## config.mk

```make
export PLATFORM = asap7
export DESIGN_NAME = rtc_lector_fecha
export DESIGN_NICKNAME = d
export VERILOG_FILES = /design/src/rtl/rtc_lector_fecha.sv
export SDC_FILE = /design/constraint.sdc
export NUM_CORES = 1
export LEC_CHECK = 0
export BUFFER_PORTS_ARGS = -buffer_cell BUFx2_ASAP7_75t_R
export CAP_MARGIN = 20
export CORE_MARGIN = 3
export CORE_UTILIZATION = 40
export CORNER = WC
export CTS_BUF_LIST = BUFx8_ASAP7_75t_R
export CTS_CLUSTER_SIZE = 12
export DETAILED_ROUTE_END_ITERATION = 10
export HOLD_SLACK_MARGIN = 3.0
export REMOVE_ABC_BUFFERS = 1
export SYNTH_ARGS = -nofsm -noshare
export SYNTH_HDL_FRONTEND = slang
export SYNTH_SLANG_ARGS = --single-unit
```

## constraint.sdc

```tcl
# times in ps, capacitances in fF
create_clock -name clkR -period 683 [get_ports clkR]
set_input_delay 0 -clock clkR [delete_from_list [all_inputs] [get_ports clkR]]
set_output_delay 0 -clock clkR [all_outputs]
set_load 0.5 [all_outputs]
```

## src/rtl/rtc_lector_fecha.sv

```systemverilog
// rtc_lector_fecha: reads the day/month/year BCD registers of an external RTC over
// its multiplexed AD bus and returns them in binary. Optional checking: RTC_LECTOR_CHECK_EN.
module rtc_lector_fecha #(
  parameter int unsigned T_PULSE   = 4,
  parameter int unsigned T_GAP     = 2,
  parameter logic [7:0]  ADDR_DIA  = 8'h24,
  parameter logic [7:0]  ADDR_MES  = 8'h25,
  parameter logic [7:0]  ADDR_ANIO = 8'h26
) (
  input  logic       clkR,
  input  logic       resetR,
  input  logic       startR,
  input  logic [7:0] ad_in,
  output logic [7:0] ad_out,
  output logic       ad_oe,
  output logic       cs_n,
  output logic       wr_n,
  output logic       rd_n,
  output logic       a_d,
  output logic [4:0] diaR,
  output logic [3:0] mesR,
  output logic [6:0] anioR,
  output logic       busyR,
  output logic       doneR,
  output logic       errR
);

  localparam logic [2:0] S_IDLE       = 3'd0;
  localparam logic [2:0] S_ADDR_SETUP = 3'd1;
  localparam logic [2:0] S_ADDR_WR    = 3'd2;
  localparam logic [2:0] S_DATA_SETUP = 3'd3;
  localparam logic [2:0] S_DATA_RD    = 3'd4;
  localparam logic [2:0] S_GAP        = 3'd5;
  localparam logic [2:0] S_DONE       = 3'd6;

  localparam logic [7:0] PULSE_LAST = 8'(T_PULSE - 32'd1);
  localparam logic [7:0] GAP_LAST   = 8'(T_GAP - 32'd1);

  function automatic logic [6:0] bcd2bin(input logic [7:0] b);
    return ({3'b000, b[7:4]} * 7'd10) + {3'b000, b[3:0]};
  endfunction

  function automatic logic bcd_ok(input logic [7:0] b);
    return (b[7:4] <= 4'd9) && (b[3:0] <= 4'd9);
  endfunction

  logic [2:0] state_r, state_s;
  logic [7:0] cnt_r, cnt_s;
  logic [1:0] idx_r, idx_s;
  logic       cap_s;
  logic       err_s;
  logic [7:0] raw_dia_r, raw_mes_r, raw_anio_r;
  logic [7:0] addr_s;

  logic [7:0] ad_out_r;
  logic       ad_oe_r, cs_n_r, wr_n_r, rd_n_r, a_d_r;
  logic [4:0] dia_r;
  logic [3:0] mes_r;
  logic [6:0] anio_r;
  logic       busy_r, done_r, err_r;

  // Sequencer next-state: three accesses, each address write then data read then gap.
  always_comb begin
    state_s = state_r;
    cnt_s   = cnt_r;
    idx_s   = idx_r;
    cap_s   = 1'b0;
    case (state_r)
      S_IDLE: begin
        if (startR) begin
          state_s = S_ADDR_SETUP;
          idx_s   = 2'd0;
        end else begin
          state_s = S_IDLE;
        end
      end
      S_ADDR_SETUP: begin
        state_s = S_ADDR_WR;
        cnt_s   = 8'd0;
      end
      S_ADDR_WR: begin
        if (cnt_r == PULSE_LAST) begin
          state_s = S_DATA_SETUP;
          cnt_s   = 8'd0;
        end else begin
          cnt_s = cnt_r + 8'd1;
        end
      end
      S_DATA_SETUP: begin
        state_s = S_DATA_RD;
        cnt_s   = 8'd0;
      end
      S_DATA_RD: begin
        if (cnt_r == PULSE_LAST) begin
          cap_s = 1'b1;
          cnt_s = 8'd0;
          // A zero-length gap chains straight into the next access.
          if (T_GAP != 32'd0) begin
            state_s = S_GAP;
          end else if (idx_r < 2'd2) begin
            state_s = S_ADDR_SETUP;
            idx_s   = idx_r + 2'd1;
          end else begin
            state_s = S_DONE;
          end
        end else begin
          cnt_s = cnt_r + 8'd1;
        end
      end
      S_GAP: begin
        if (cnt_r != GAP_LAST) begin
          cnt_s = cnt_r + 8'd1;
        end else if (idx_r < 2'd2) begin
          state_s = S_ADDR_SETUP;
          idx_s   = idx_r + 2'd1;
        end else begin
          state_s = S_DONE;
        end
      end
      S_DONE:  state_s = S_IDLE;
      default: state_s = S_IDLE;
    endcase
  end

  // Address of the register currently being fetched.
  always_comb begin
    case (idx_r)
      2'd0:    addr_s = ADDR_DIA;
      2'd1:    addr_s = ADDR_MES;
      default: addr_s = ADDR_ANIO;
    endcase
  end

`ifdef RTC_LECTOR_CHECK_EN
  // Validity of the three captured bytes as a calendar date.
  always_comb begin
    err_s = 1'b0;
    if (!bcd_ok(raw_dia_r) || !bcd_ok(raw_mes_r) || !bcd_ok(raw_anio_r)) begin
      err_s = 1'b1;
    end else if ((bcd2bin(raw_dia_r) == 7'd0) || (bcd2bin(raw_dia_r) > 7'd31)) begin
      err_s = 1'b1;
    end else if ((bcd2bin(raw_mes_r) == 7'd0) || (bcd2bin(raw_mes_r) > 7'd12)) begin
      err_s = 1'b1;
    end else begin
      err_s = 1'b0;
    end
  end
`else
  assign err_s = 1'b0;
`endif

  // Sequencer state, counters and raw byte capture.
  always_ff @(posedge clkR or negedge resetR) begin
    if (!resetR) begin
      state_r    <= S_IDLE;
      cnt_r      <= 8'd0;
      idx_r      <= 2'd0;
      raw_dia_r  <= 8'h00;
      raw_mes_r  <= 8'h00;
      raw_anio_r <= 8'h00;
    end else begin
      state_r <= state_s;
      cnt_r   <= cnt_s;
      idx_r   <= idx_s;
      if (cap_s) begin
        case (idx_r)
          2'd0:    raw_dia_r  <= ad_in;
          2'd1:    raw_mes_r  <= ad_in;
          default: raw_anio_r <= ad_in;
        endcase
      end
    end
  end

  // Registered bus and status outputs decoded from the current state.
  always_ff @(posedge clkR or negedge resetR) begin
    if (!resetR) begin
      ad_out_r <= 8'h00;
      ad_oe_r  <= 1'b0;
      cs_n_r   <= 1'b1;
      wr_n_r   <= 1'b1;
      rd_n_r   <= 1'b1;
      a_d_r    <= 1'b0;
      dia_r    <= 5'd1;
      mes_r    <= 4'd1;
      anio_r   <= 7'd0;
      busy_r   <= 1'b0;
      done_r   <= 1'b0;
      err_r    <= 1'b0;
    end else begin
      ad_oe_r  <= (state_r == S_ADDR_SETUP) || (state_r == S_ADDR_WR);
      ad_out_r <= ((state_r == S_ADDR_SETUP) || (state_r == S_ADDR_WR)) ? addr_s : 8'h00;
      cs_n_r   <= !((state_r == S_ADDR_SETUP) || (state_r == S_ADDR_WR) ||
                    (state_r == S_DATA_SETUP) || (state_r == S_DATA_RD));
      wr_n_r   <= (state_r != S_ADDR_WR);
      rd_n_r   <= (state_r != S_DATA_RD);
      a_d_r    <= (state_r == S_DATA_SETUP) || (state_r == S_DATA_RD);
      busy_r   <= (state_r != S_IDLE);
      done_r   <= (state_r == S_DONE);
      err_r    <= (state_r == S_DONE) && err_s;
      if ((state_r == S_DONE) && !err_s) begin
        dia_r  <= 5'(bcd2bin(raw_dia_r));
        mes_r  <= 4'(bcd2bin(raw_mes_r));
        anio_r <= bcd2bin(raw_anio_r);
      end
    end
  end

  assign ad_out = ad_out_r;
  assign ad_oe  = ad_oe_r;
  assign cs_n   = cs_n_r;
  assign wr_n   = wr_n_r;
  assign rd_n   = rd_n_r;
  assign a_d    = a_d_r;
  assign diaR   = dia_r;
  assign mesR   = mes_r;
  assign anioR  = anio_r;
  assign busyR  = busy_r;
  assign doneR  = done_r;
  assign errR   = err_r;

endmodule

```

## asap7_excerpts/config.mk

```make
# From asap7/config.mk (excerpt)
# The design's config.mk overrides what is set with ?=.
export DONT_USE_CELLS          = *x1p*_ASAP7* *xp*_ASAP7*
export DONT_USE_CELLS          += SDF* ICG*
export IO_PLACER_H             ?= M4
export IO_PLACER_V             ?= M5
export PLACE_DENSITY ?= 0.60
export MIN_ROUTING_LAYER       ?= M2
export MIN_CLK_ROUTING_LAYER   ?= M4
export MAX_ROUTING_LAYER       ?= M7
```

## asap7_excerpts/tech.lef

```lef
# From asap7/lef/asap7_tech_1x_201209.lef (excerpt)
LAYER M2
  TYPE ROUTING ;
  DIRECTION HORIZONTAL ;
  WIDTH 0.018 ;
  PITCH 0.045 0.036 ;
END M2
LAYER M3
  TYPE ROUTING ;
  DIRECTION VERTICAL ;
  PITCH 0.036 ;
  WIDTH 0.018 ;
END M3
LAYER M4
  TYPE ROUTING ;
  DIRECTION HORIZONTAL ;
  PITCH 0.048 ;
  WIDTH 0.024 ;
END M4
LAYER M5
  TYPE ROUTING ;
  DIRECTION VERTICAL ;
  PITCH 0.048 ;
  WIDTH 0.024 ;
END M5
LAYER M6
  TYPE ROUTING ;
  DIRECTION HORIZONTAL ;
  PITCH 0.064 ;
  WIDTH 0.032 ;
END M6
LAYER M7
  TYPE ROUTING ;
  DIRECTION VERTICAL ;
  PITCH 0.064 ;
  WIDTH 0.032 ;
  TYPE ROUTING ;
  DIRECTION VERTICAL ;
END M7
# From asap7/lef/asap7sc7p5t_28_R_1x_220121a.lef (excerpt)
SITE asap7sc7p5t
  CLASS CORE ;
  SIZE 0.054 BY 0.270 ;
END asap7sc7p5t
```

## asap7_excerpts/setRC.tcl

```tcl
# From asap7/setRC.tcl (excerpt)
# Resistance in kohm and capacitance in fF, per um of wire. Final timing uses extracted values instead.
set_layer_rc -layer M2 -resistance 4.62311E-02 -capacitance 1.84542E-01
set_layer_rc -layer M3 -resistance 3.63251E-02 -capacitance 1.53955E-01
set_layer_rc -layer M4 -resistance 2.03083E-02 -capacitance 1.89434E-01
set_layer_rc -layer M5 -resistance 1.93005E-02 -capacitance 1.71593E-01
set_layer_rc -layer M6 -resistance 1.18619E-02 -capacitance 1.76146E-01
set_layer_rc -layer M7 -resistance 1.25311E-02 -capacitance 1.47030E-01
set_wire_rc -signal -resistance 3.23151E-02 -capacitance 1.73323E-01
set_wire_rc -clock -resistance 5.13971E-02 -capacitance 1.44549E-01
```

## asap7_excerpts/cells.lib

```liberty
/* An excerpt, not the whole library; the values are those that the flow read. Cells: for some kinds
   of gate, the type with the most total area after synthesis of the first run. It also covers part
   of the worst setup path after layout of the first run. Some of that path's arcs have their delay
   table, in full. Where several tables fit an arc's edges, the slowest sets its delay; tables that
   set no delay on this path are left out. All files have the units and conditions of the first.
   Other cells, attributes and tables are omitted. */
/* asap7/lib/NLDM/asap7sc7p5t_AO_RVT_SS_nldm_211120.lib.gz */
library (asap7sc7p5t_AO_RVT_SS_nldm_211120) {
  delay_model : table_lookup;
  capacitive_load_unit (1,ff);
  leakage_power_unit : "1pW";
  time_unit : "1ps";
  voltage_unit : "1V";
  nom_temperature : 100;
  nom_voltage : 0.63;
  operating_conditions (PVT_0P63V_100C) {
    process : 1;
    temperature : 100;
    voltage : 0.63;
  }
  cell (AO21x1_ASAP7_75t_R) {
    area : 0.08748;
    leakage_power () {
      value : 1595.57;
    }
    pin (Y) {
      direction : output;
      function : "(A1 * A2) + (B)";
    }
    pin (A1) {
      direction : input;
      capacitance : 0.514506;
    }
    pin (A2) {
      direction : input;
      capacitance : 0.528252;
    }
    pin (B) {
      direction : input;
      capacitance : 0.529141;
    }
  }
}
/* asap7/lib/NLDM/asap7sc7p5t_INVBUF_RVT_SS_nldm_220122.lib.gz */
library (asap7sc7p5t_INVBUF_RVT_SS_nldm_211120) {
  lu_table_template (delay_template_7x7_x1) {
    variable_1 : input_net_transition;
    variable_2 : total_output_net_capacitance;
  }
  cell (INVx1_ASAP7_75t_R) {
    area : 0.04374;
    leakage_power () {
      value : 707.158;
    }
    pin (Y) {
      direction : output;
      function : "!A";
      timing () {
        related_pin : "A";
        timing_sense : negative_unate;
        timing_type : combinational;
        cell_fall (delay_template_7x7_x1) {
          index_1 ("5, 10, 20, 40, 80, 160, 320");
          index_2 ("0.72, 1.44, 2.88, 5.76, 11.52, 23.04, 46.08");
          values ( \
            "8.10077, 11.6397, 18.61, 32.5206, 60.4052, 116.053, 227.272", \
            "10.0385, 13.475, 20.5114, 34.4091, 62.2385, 117.783, 229.035", \
            "13.3213, 17.2632, 24.2587, 38.2193, 66.037, 121.527, 232.688", \
            "17.9629, 23.5335, 31.9242, 45.8725, 73.6283, 129.002, 240.03", \
            "24.2246, 32.2549, 44.0278, 61.344, 89.3587, 144.255, 254.776", \
            "32.7812, 43.8698, 60.0924, 84.6722, 119.795, 176.055, 286.655", \
            "43.8774, 59.4999, 82.2933, 116.631, 166.354, 236.966, 349.355" \
          );
        }
      }
    }
    pin (A) {
      direction : input;
      capacitance : 0.578766;
    }
  }
}
/* asap7/lib/NLDM/asap7sc7p5t_OA_RVT_SS_nldm_211120.lib.gz */
library (asap7sc7p5t_OA_RVT_SS_nldm_211120) {
  cell (OA21x2_ASAP7_75t_R) {
    area : 0.10206;
    leakage_power () {
      value : 2495.68;
    }
    pin (Y) {
      direction : output;
      function : "(A1 * B) + (A2 * B)";
    }
    pin (A1) {
      direction : input;
      capacitance : 0.513005;
    }
    pin (A2) {
      direction : input;
      capacitance : 0.542924;
    }
    pin (B) {
      direction : input;
      capacitance : 0.531608;
    }
  }
}
/* asap7/lib/NLDM/asap7sc7p5t_SEQ_RVT_SS_nldm_220123.lib */
library (asap7sc7p5t_SEQ_RVT_SS_nldm_220123) {
  cell (DFFASRHQNx1_ASAP7_75t_R) {
    area : 0.37908;
    leakage_power () {
      value : 4004.39;
    }
    pin (QN) {
      direction : output;
      function : "IQN";
    }
    pin (CLK) {
      direction : input;
      capacitance : 0.433982;
    }
    pin (D) {
      direction : input;
      capacitance : 0.527811;
    }
    pin (RESETN) {
      direction : input;
      capacitance : 0.704025;
    }
    pin (SETN) {
      direction : input;
      capacitance : 1.02641;
    }
    ff (IQN,IQNN) {
      clear : "!SETN";
      clocked_on : "CLK";
      next_state : "!D";
      preset : "!RESETN";
    }
  }
}
/* asap7/lib/NLDM/asap7sc7p5t_SIMPLE_RVT_SS_nldm_211120.lib.gz */
library (asap7sc7p5t_SIMPLE_RVT_SS_nldm_211120) {
  lu_table_template (delay_template_7x7_x1) {
    variable_1 : input_net_transition;
    variable_2 : total_output_net_capacitance;
  }
  cell (FAx1_ASAP7_75t_R) {
    area : 0.20412;
    pin (CON) {
      direction : output;
      function : "(!A * !B) + (!A * !CI) + (!B * !CI)";
      timing () {
        related_pin : "CI";
        timing_sense : negative_unate;
        timing_type : combinational;
        when : "(!A * B)";
        cell_rise (delay_template_7x7_x1) {
          index_1 ("5, 10, 20, 40, 80, 160, 320");
          index_2 ("0.72, 1.44, 2.88, 5.76, 11.52, 23.04, 46.08");
          values ( \
            "27.9516, 37.3704, 55.892, 92.704, 166.124, 312.832, 606.115", \
            "29.31, 38.8267, 57.3897, 94.336, 167.778, 314.371, 607.774", \
            "32.0129, 41.5366, 60.1928, 97.097, 170.549, 317.345, 610.632", \
            "38.159, 47.5405, 66.3862, 103.154, 176.615, 323.43, 616.578", \
            "48.9991, 60.1423, 78.7871, 115.905, 189.378, 335.944, 628.896", \
            "62.8874, 77.562, 102.234, 142.413, 215.432, 362.049, 653.64", \
            "81.2644, 100.136, 133.055, 185.991, 268.186, 413.807, 706.208" \
          );
        }
      }
    }
    pin (SN) {
      direction : output;
      function : "(A * B * !CI) + (A * !B * CI) + (!A * B * CI) + (!A * !B * !CI)";
    }
    pin (A) {
      direction : input;
      capacitance : 1.68142;
    }
    pin (B) {
      direction : input;
      capacitance : 1.83977;
    }
    pin (CI) {
      direction : input;
      capacitance : 1.3961;
    }
  }
}
```

* Cells and area after synthesis of the first run, for the excerpt's cell types *
cells by type
  cell                           count  area of all instances (um^2)
  DFFASRHQNx1                    61     23.124
  AO21x1                         38     3.324
  OA21x2                         22     2.245
  INVx1                          47     2.056
  FAx1                           5      1.021
  types not in the excerpt (33)  161    16.344
  all cells                      334    48.114

* Worst setup path after layout of the first run, arc by arc *
With extracted wires. A load is pins plus wire; the timer also models wire resistance, so a delay can differ from the table's value at that load.

launch
  path kind = flip-flop to flip-flop
  clock arrival at the launching flip-flop = 74.4 ps

arc by arc
  cell         timing arc  edge in and out  input wire delay (ps)  input slew (ps)  fanout  load (fF)  arc delay (ps)  arrival at the output (ps)
  DFFASRHQNx1  CLK to QN   rise to fall     0.0                    21.5             8       8.00       142.8           217.1
  FAx1         B to CON    fall to rise     0.7                    112.0            1       0.62       56.7            274.5
  INVx1        A to Y      rise to fall     0.0                    73.1             1       1.53       31.4            305.9
  FAx1         CI to CON   fall to rise     0.1                    33.4             3       2.62       60.9            367.0
  INVx1        A to Y      rise to fall     0.1                    107.5            6       4.27       58.9            426.0
  OR3x1        C to Y      fall to fall     0.2                    69.5             1       0.65       53.7            479.9
  AO21x1       A1 to Y     fall to fall     0.1                    19.8             1       0.43       32.0            512.0
  OA211x2      B to Y      fall to fall     0.0                    15.0             1       1.16       54.7            566.8
  AOI22x1      B2 to Y     fall to rise     0.1                    27.2             1       0.58       22.1            588.9

end of the path
  data arrival time = 589.0 ps
  data required time = 727.6 ps
  path slack = 138.6 ps

==> results of run 1 <==
-- report_power, final --
part	switching [mW]	leakage [nW]	internal, mW
Combinational	0.0746	354	0.0846
Sequential	0.0203	138	0.111
Clock	0.0310	40.5	0.0444
Total	0.126	533	0.240
-- synth_stat cells (all sizes together) --
| master | instances |
|---|---|
| DFFASRHQN | 61 |
| INV | 48 |
| AO21 | 40 |
| BUF | 29 |
| OA21 | 22 |
| NAND2 | 20 |
| NOR2 | 19 |
| AND2 | 15 |
| AND3 | 14 |
| XNOR2 | 11 |
| AND4 | 9 |
| OR3 | 9 |
| FA | 5 |
| OAI21 | 5 |
| OR2 | 5 |
| AND5 | 3 |
| XOR2 | 3 |
| AO32 | 2 |
| AOI21 | 2 |
| MAJ | 2 |
| OA211 | 2 |
| OR5 | 2 |
| AO221 | 1 |
| AOI22 | 1 |
| NAND3 | 1 |
| OR4 | 1 |
| TIEHI | 1 |
| TIELO | 1 |
-- cells by family after synthesis --
logic type | after synthesis | share of synthesized area
buf+inv | 77 | 0.101
flops | 61 | 0.481
simple gates | 98 | 0.191
other cells | 2 | 0.00182
fa+ha+maj | 7 | 0.0267
xor+xnor | 14 | 0.0467
compound gates | 75 | 0.153
-- final timing paths --
check                                          startpoint                        end  slack, ps  cells past startpoint
min in group asynchronous                          resetR             cs_n$_DFF_PN1_         31                      5
worst max-delay path            raw_anio_r[5]$_DFFE_PN0P_       anioR[5]$_DFFE_PN0P_        139                      8
worst max register to register  raw_anio_r[5]$_DFFE_PN0P_       anioR[5]$_DFFE_PN0P_        139                      8
worst min-delay path                             ad_in[7]  raw_anio_r[7]$_DFFE_PN0P_         13                      4
worst min register to register       anioR[5]$_DFFE_PN0P_       anioR[5]$_DFFE_PN0P_         88                      1
max in group asynchronous                          resetR       cnt_r[6]$_DFFE_PN0P_        558                      5
-- stage by stage --
stage,worst slack [ps],power [mW],instances,util,hold WS [ps]
5_1_grt,121,0.384,527,0.500,9.63
4_1_cts,140,0.370,527,0.500,11.5
6_report,139,0.366,527,0.500,13.0
3_3_place_gp,150,0.292,489,0.466,42.0
2_1_floorplan,129,0.253,369,-,-42.8
3_5_place_dp,137,0.293,489,0.466,42.3
-- per-layer routing --
layer  routed length [um]  GRT usage
M7                      0          0
M6                      0          0
M5                     28    0.00997
M4                     77     0.0202
M3                    467     0.0787
M2                    387     0.0914
-- sequential cells by signal, indices dropped and copies added, names as in the netlist --
signal,count
diaR,5
raw_dia_r,8
ad_out,3
cs_n,1
state_r,3
rd_n,1
cnt_r,8
raw_mes_r,7
mesR,4
busyR,1
doneR,1
a_d,1
wr_n,1
raw_anio_r,8
idx_r,2
anioR,7
-- critical path, delay by kind of cell, from the launching register on --
kind / cells / cell delay, ps
buf+inv: 2 / 90
flops: 1 / 143
compound gates: 3 / 109
fa+ha+maj: 2 / 118
simple gates: 1 / 54
-- layout make-up --
type / count / area (um^2) / area share
Inverter: 48 / 2.11 / 0.0368
Sequential cell: 61 / 23.1 / 0.403
Clock buffer: 11 / 1.92 / 0.0335
Timing Repair Buffer: 64 / 4.68 / 0.0816
Tap cell: 78 / 2.27 / 0.0396
Multi-Input combinational cell: 194 / 20.1 / 0.350
Clock inverter: 5 / 0.321 / 0.00559
Tie cell: 66 / 2.89 / 0.0503
-- cell usage in the layout, fill, tap and decap left out, types with 12 or more instances in the layout --
cell,instances
DFFASRHQNx1,61
NAND2x1,20
INVx1,49
AO21x1,38
NOR2x1,18
OA21x2,22
BUFx2,63
TIEHIx1,61
AND2x2,15
AND3x1,12
-- timing repair --
action	4_1_cts	5_1_grt
hold endpoints to repair	64	0
resized for setup	0	0
setup buffers	0	0
hold buffers	22	0
setup endpoints to repair	0	0
==> flow_summary.yaml, run 1 <==
pwr:
  irDropWorstVdd_v: 0.00231
  leakagePower_nw: 533
  powerDensity_nw_per_um2: 6380
final_layout:
  layout-drive-gt1-share: 0.330
  fin_nets: 460
  antenna_cells: 0
  syn_to_final_growth_pct: 19.3
  nFillCells: 613
  finalInstanceArea_um2: 57.4
setup_path:
  crit_path_top_delay_cell: "DFFASRHQNx1"
  max_stage_delay_ps: 143
  path_class: "reg -> reg"
  worst_setup_path_start_kind: "flop"
  path_cells: "FAx1 > INVx1 > FAx1 > INVx1 > OR3x1 > AO21x1 > OA211x2 > AOI22x1"
  required_ps: 728
  cp.arrival_ps: 589
  critPathMaxFanout: 8
  critPathCaptureType: "flop"
sta:
  fmax_mhz: 1840
  setup_viol: 0
  finalSetupTns_ps: 0
  hold_viol: 0
  slew_viol_final: 0
  max_slew.worst_pin.slew_ps: 242
  relSlewSlack: 0.244
  fin_skew_ps: 3.97
  timing.final.crit_period_ps: 544
  grt_setup_unrepaired: "no"
  finalCritPeriodShare: 0.797
grt:
  grt_pass1_wl_mm: 1.50
  grt_pass1_vias: 2862
  grt-ovfl-total: 0
  grt_usage: 0.0410
  grt_max_degree: 37
drt:
  drc: 0
  vias: 3135
  dr.first_iter.drc_count: 78
  avgViaCountPerCell: 5.95
  drt_first_pass_iters: 3
  wire_per_inst_um: 1.82
  drtAntennaViolNets: 0
  drt-total-wl_um: 960
cts:
  cts_tree: "built"
  htreeDepth: 3
  cts-root-buf: "BUFx8"
  clk-insertion-delay-late_ps: 74
  cts_buffers: 9
  clk_pin_slew_ps: 22
  ctsLongestPathBuffers: 2
  cts.sinks: 61
synthesis:
  synthCells: 334
  syn_avg_cell_area_um2: 0.144
  synth_area_um2: 48.1
  ys_ff_latch: 61
  yosys.area.top_type_share: 0.481
  synth_top_cells_by_area: "DFFASRHQNx1 (48%), AO21x1 (6.9%), OA21x2 (4.7%)"
  ys_types: 38
  yosysSeqAreaShare: 0.481
  yosys_warnings: 1
  synth_top_cell_by_area: "DFFASRHQNx1"
place:
  dp_hpwl_um: 690
  io_buffers: 37
  globalplace.congestion: 0.525
  place_area_um2: 53.5
flow_run:
  maxCapViolations: 0
die:
  io_pins: 43
  die_w_um: 17.0
  die-height_um: 17.0
  dieArea_um2: 288
  num_rows: 39
  start_util: 0.419
  core_um2: 115
worst_hold_path:
  hp-class: "in -> reg"
outcome:
  status: "finished, final reports clean"
(Power assumes the default switching activity.)
==> inputs of run 2 (changes only) <==
==> constraint.sdc (replaced) <==
# times in ps, capacitances in fF
create_clock -name clkR -period 470 [get_ports clkR]
set_input_delay 0 -clock clkR [delete_from_list [all_inputs] [get_ports clkR]]
set_output_delay 0 -clock clkR [all_outputs]
set_load 0.5 [all_outputs]
==> run 2 against run 1 <==
- the run now ends with setup timing unresolved
- core utilization up 1.1 points
- via count up 2.5%
- sequential share of layout area down 0.83 points
- register-to-register slack worse by 150 ps
- critical path depth up 2
- cell count up 2.7%
- design area up 2.1%
- power up 48%
- clock power up 51%
- combinational power up 51%
- routed wire length up 1.1%
- hold slack worse by 7.9 ps
- critical path type unchanged
- largest power group unchanged
- highest routed layer unchanged
==> flow_summary.yaml, run 2 (synthesis results as in run 1) <==
die:
  start_util: 0.419
  io_pins: 43
  die_w_um: 17.0
  num_rows: 39
  dieArea_um2: 288
  die-height_um: 17.0
  core_um2: 115
setup_path:
  required_ps: 514
  r2r_slack_ps: -7
  crit_buf_inv: 3
  path_class: "reg -> reg"
  max_stage_delay_ps: 94
  critPathMaxFanout: 5
  crit_path_top_delay_cell: "DFFASRHQNx1"
  critPathTopFamily: "adder cells"
  reg2reg_depth: 10
  cp.arrival_ps: 521
  rr_startpoint: "raw_anio_r[4]$_DFFE_PN0P_"
  worst_setup_path_start_kind: "flop"
  critPathCaptureType: "flop"
  r2r-end: "anioR[6]$_DFFE_PN0P_"
  path_cells: "OR2x2 > FAx1 > INVx1 > FAx1 > INVx1 > BUFx3 > MAJx2 > OAI21x1 > AO21x1 > OA21x2"
grt:
  grt-ovfl-total: 0
  m3_usage: 0.0845
  grt_pass1_wl_mm: 1.56
  m2_usage: 0.0921
  grt_max_degree: 30
  globalRoutem4Util: 0.0156
  grt.busiest_layer: "M2"
  grt_usage: 0.0424
  grt_pass1_vias: 3042
final_layout:
  fin_nets: 474
  finalInstanceArea_um2: 58.6
  final_common_cell: "BUFx2"
  layout-drive-gt1-share: 0.354
  antenna_cells: 0
  nFillCells: 613
  final_cell_mix: "BUFx2 (71), DFFASRHQNx1 (61), TIEHIx1 (61), INVx1 (47), AO21x1 (38)"
  syn_to_final_growth_pct: 21.8
  utilization: 0.510
  reg_top3: "cnt_r (8), raw_anio_r (8), raw_dia_r (8)"
worst_hold_path:
  min_to: "idx_r[1]$_DFFE_PN0P_"
  hold_start: "startR"
  hp-class: "in -> reg"
  whs_path_depth: 4
drt:
  wire_per_inst_um: 1.79
  drt-total-wl_um: 971
  avgViaCountPerCell: 5.94
  dr.first_iter.drc_count: 34
  drt_first_pass_iters: 4
  drtAntennaViolNets: 0
  vias: 3213
  drc: 0
sta:
  finalCritPeriodShare: 1.01
  grt_setup_unrepaired: "yes"
  relSlewSlack: 0.344
  max_slew.worst_pin.slew_ps: 210
  slew_viol_final: 0
  timing.final.crit_period_ps: 477
  fin_ws_ps: -6.65
  fin_skew_ps: 3.49
  fmax_mhz: 2100
  finalSetupTns_ps: -13.0
  setup_viol: 2
  hold_viol: 0
cts:
  clk-insertion-delay-late_ps: 74
  cts-root-buf: "BUFx8"
  htreeDepth: 3
  cts_tree: "built"
  clk_pin_slew_ps: 21
  cts.sinks: 61
  cts_buffers: 9
  ctsLongestPathBuffers: 2
pwr:
  leakagePower_nw: 557
  irDropWorstVdd_v: 0.00373
  powerDensity_nw_per_um2: 9260
place:
  io_buffers: 37
  dp_hpwl_um: 708
  place_area_um2: 54.6
  globalplace.congestion: 0.520
flow_run:
  maxCapViolations: 0
outcome:
  violations: "setup timing"
  status: "finished, violations left"
## run 2: changes by cell type in the layout (fill, tap and decap cells not counted), sizes merged
cell	change
INV	-1
BUF	+15
## run 2: area by class of cell
class / instances / area (um^2) / share of cell area
repair buffers: 78 / 5.79 / 0.0988
tie cells: 66 / 2.89 / 0.0493
flip-flops and latches: 61 / 23.1 / 0.395
well taps: 78 / 2.27 / 0.0388
clock buffers: 12 / 2.10 / 0.0358
inverters: 48 / 2.11 / 0.0361
clock inverters: 4 / 0.248 / 0.00423
multi-input cells: 194 / 20.1 / 0.342
## run 2: worst min-delay path, stage by stage
cell    delay [ps]
BUFx2           21
AND3x1          39
INVx1           13
AO32x1          28
## run 2: worst max path at each step
| stage | start | endpoint | cells after the start |
|---|---|---|---|
| after global placement | raw_anio_r[4]$_DFFE_PN0P_ | anioR[6]$_DFFE_PN0P_ | 9 |
| after CTS | raw_anio_r[1]$_DFFE_PN0P_ | anioR[5]$_DFFE_PN0P_ | 9 |
| after floorplan | raw_anio_r[4]$_DFFE_PN0P_ | anioR[5]$_DFFE_PN0P_ | 9 |
| final | raw_anio_r[4]$_DFFE_PN0P_ | anioR[6]$_DFFE_PN0P_ | 10 |
| after detailed placement | raw_anio_r[4]$_DFFE_PN0P_ | anioR[6]$_DFFE_PN0P_ | 9 |
| after global routing | raw_anio_r[4]$_DFFE_PN0P_ | anioR[6]$_DFFE_PN0P_ | 10 |
## run 2: metal layers
layer | routed length [um] | up-vias
M1 | - | 1243
M2 | 385 | 1810
M3 | 479 | 128
M4 | 76 | 32
M5 | 30 | 0
M6 | 0 | 0
M7 | 0 | -
## run 2: report_power, final
| part | total, mW | leakage, nW | internal (mW) | switching (mW) |
|---|---|---|---|---|
| clock network | 0.114 | 42.8 | 0.0692 | 0.0449 |
| registers | 0.187 | 138 | 0.161 | 0.0262 |
| logic | 0.242 | 376 | 0.128 | 0.113 |
| total | 0.543 | 557 | 0.359 | 0.184 |
## run 2: repair_timing
item / CTS / global route
setup endpoints to repair: 3 / 3
pin swaps: 4 / 2
setup buffers: 1 / 0
gates resized for setup: 2 / 1
endpoints found under the hold margin: 56 / 0
hold buffers: 21 / 0
## run 2: through the flow
step	total power, mW	instances	hold slack (ps)	setup slack [ps]
floorplan	0.368	369	-42.8	-84.5
global placement	0.429	503	38.5	-11.6
detailed placement	0.431	503	39.9	-20.5
CTS	0.548	541	3.21	-15.3
global route	0.569	541	5.28	-22.8
finish	0.543	541	5.05	-6.65
==> inputs of run 3 (changes only) <==
--- a/config.mk
+++ b/config.mk
@@ -14,7 +14,6 @@
 export CTS_CLUSTER_SIZE = 12
 export DETAILED_ROUTE_END_ITERATION = 10
 export HOLD_SLACK_MARGIN = 3.0
-export REMOVE_ABC_BUFFERS = 1
 export SYNTH_ARGS = -nofsm -noshare
 export SYNTH_HDL_FRONTEND = slang
 export SYNTH_SLANG_ARGS = --single-unit
==> run 3 against run 2 <==
- the run still ends with setup timing unresolved
- highest routed layer unchanged
- first-iteration DRC count rose to 3.3 times the previous value
- largest cell class unchanged
- register-to-register slack about the same
- combinational power about the same
- core utilization up 0.14 points
- largest power group unchanged
- clock-buffer cell count down 1
- global-route usage down 0.28 points
- hold slack better by 5.4 ps
==> flow_summary.yaml, run 3 (synthesis results as in run 1) <==
sta:
  finalSetupTns_ps: -10.4
  fin_skew_ps: 3.77
  setup_viol: 2
  max_slew.worst_pin.slew_ps: 107
  finalCritPeriodShare: 1.02
  grt_setup_unrepaired: "yes"
  fin_ws_ps: -7.84
  hold_viol: 0
  relSlewSlack: 0.666
  fmax_mhz: 2090
  slew_viol_final: 0
  timing.final.crit_period_ps: 478
drt:
  drc: 0
  wire_per_inst_um: 1.69
  avgViaCountPerCell: 5.86
  vias: 3184
  wl_m2_um: 365
  dr.first_iter.drc_count: 113
  drt-total-wl_um: 916
  drtAntennaViolNets: 0
  drt_first_pass_iters: 3
  wl_m4_um: 73
  wl_m3_um: 430
cts:
  cts.sinks: 61
  htreeDepth: 3
  clk-insertion-delay-late_ps: 74
  cts_tree: "built"
  ctsLongestPathBuffers: 2
  clk_pin_slew_ps: 20
  cts_buffers: 9
  cts-root-buf: "BUFx8"
die:
  dieArea_um2: 288
  io_pins: 43
  start_util: 0.419
  num_rows: 39
  core_um2: 115
  die_w_um: 17.0
  die-height_um: 17.0
setup_path:
  crit_buf_inv: 2
  r2r_slack_ps: -8
  critPathMaxFanout: 3
  crit_start: "raw_anio_r[1]$_DFFE_PN0P_"
  cp.depth: 9
  endpoint: "anioR[5]$_DFFE_PN0P_"
  required_ps: 510
  r2r-end: "anioR[5]$_DFFE_PN0P_"
  path_class: "reg -> reg"
  path_cells: "OR2x2 > FAx1 > INVx1 > FAx1 > INVx1 > OR3x1 > AO21x1 > OA211x2 > AOI22x1"
  critPathCaptureType: "flop"
  cp.arrival_ps: 518
  critPathTopFamily: "compound AO/OA/AOI/OAI gates"
  worst_setup_path_start_kind: "flop"
  reg2reg_depth: 9
  crit_path_top_delay_cell: "DFFASRHQNx1"
  rr_startpoint: "raw_anio_r[1]$_DFFE_PN0P_"
  max_stage_delay_ps: 91
grt:
  grt_max_degree: 42
  grt_pass1_wl_mm: 1.46
  grt_pass1_vias: 2832
  grt_usage: 0.0396
  grt-ovfl-total: 0
final_layout:
  antenna_cells: 0
  syn_to_final_growth_pct: 22.1
  layout-drive-gt1-share: 0.355
  final_cell_mix: "BUFx2 (72), DFFASRHQNx1 (61), TIEHIx1 (61), INVx1 (48), AO21x1 (38)"
  stdcell_count: 543
  final_common_cell: "BUFx2"
  nFillCells: 616
  reg_top3: "cnt_r (8), raw_anio_r (8), raw_dia_r (8)"
  fin_nets: 476
pwr:
  leakagePower_nw: 561
  total_power_mw: 0.538
  powerDensity_nw_per_um2: 9150
  irDropWorstVdd_v: 0.00496
place:
  dpl_worst_slack_ps: -18.3
  io_buffers: 37
  dp_hpwl_um: 672
  globalplace.congestion: 0.522
  dpl.cell_count: 503
flow_run:
  maxCapViolations: 0
outcome:
  status: "finished, violations left"
  violations: "setup timing"
worst_hold_path:
  hp-class: "in -> reg"
  hold_start: "ad_in[7]"
[run 3: cell count changes in the layout (fill, tap and decap cells not counted), sizes merged]
cell and delta:
INV +1, BUF +1
[run 3: metal layers]
layer  track usage  up-vias  part of all wire
M7               0        -                 0
M3          0.0731      131              0.47
M1               -     1247                 -
M6               0        0                 0
M2          0.0891     1768              0.40
M4          0.0145       38             0.080
M5          0.0179        0             0.050
[run 3: how the worst min path moves through the flow]
stage | cells after the start | slack (ps) | end
finish | 4 | 10 | raw_anio_r[7]$_DFFE_PN0P_
global route | 4 | 10 | raw_anio_r[7]$_DFFE_PN0P_
CTS | 4 | 10 | raw_anio_r[7]$_DFFE_PN0P_
detailed placement | 2 | 43 | raw_mes_r[0]$_DFFE_PN0P_
global placement | 2 | 43 | raw_mes_r[0]$_DFFE_PN0P_
floorplan | 0 | -43 | cs_n$_DFF_PN1_
[run 3: report_power, final]
part	internal [mW]	switching, mW
Clock	0.0642	0.0444
Combinational	0.129	0.112
Sequential	0.161	0.0263
[run 3: layout make-up]
type	instances	area [um^2]	share of cell area
inverter	48	2.11	0.0360
tie	66	2.89	0.0491
multi-input combinational	194	20.1	0.341
tap	78	2.27	0.0387
timing repair buffer	80	6.07	0.103
clock inverter	5	0.306	0.00521
sequential	61	23.1	0.394
clock buffer	11	1.92	0.0328
[run 3: what timing repair did]
action,CTS,global route
endpoints found under the setup margin,3,3
pin swaps,1,3
hold endpoints to repair,64,0
hold buffers,22,0
setup buffers,2,0
[run 3: tightest hold or removal path: stages]
cell,delay (ps)
BUFx2,23
BUFx2,28
AND4x2,28
AO21x1,27
[run 3: metrics by stage]
stage | cell area [um^2] | utilization | hold WS, ps
after floorplan | 51.0 | - | -42.8
after global placement | 54.7 | 0.476 | 43.0
after detailed placement | 54.7 | 0.476 | 42.8
after CTS | 58.8 | 0.512 | 10.4
after global routing | 58.8 | 0.512 | 10.1
final | 58.8 | 0.512 | 10.5
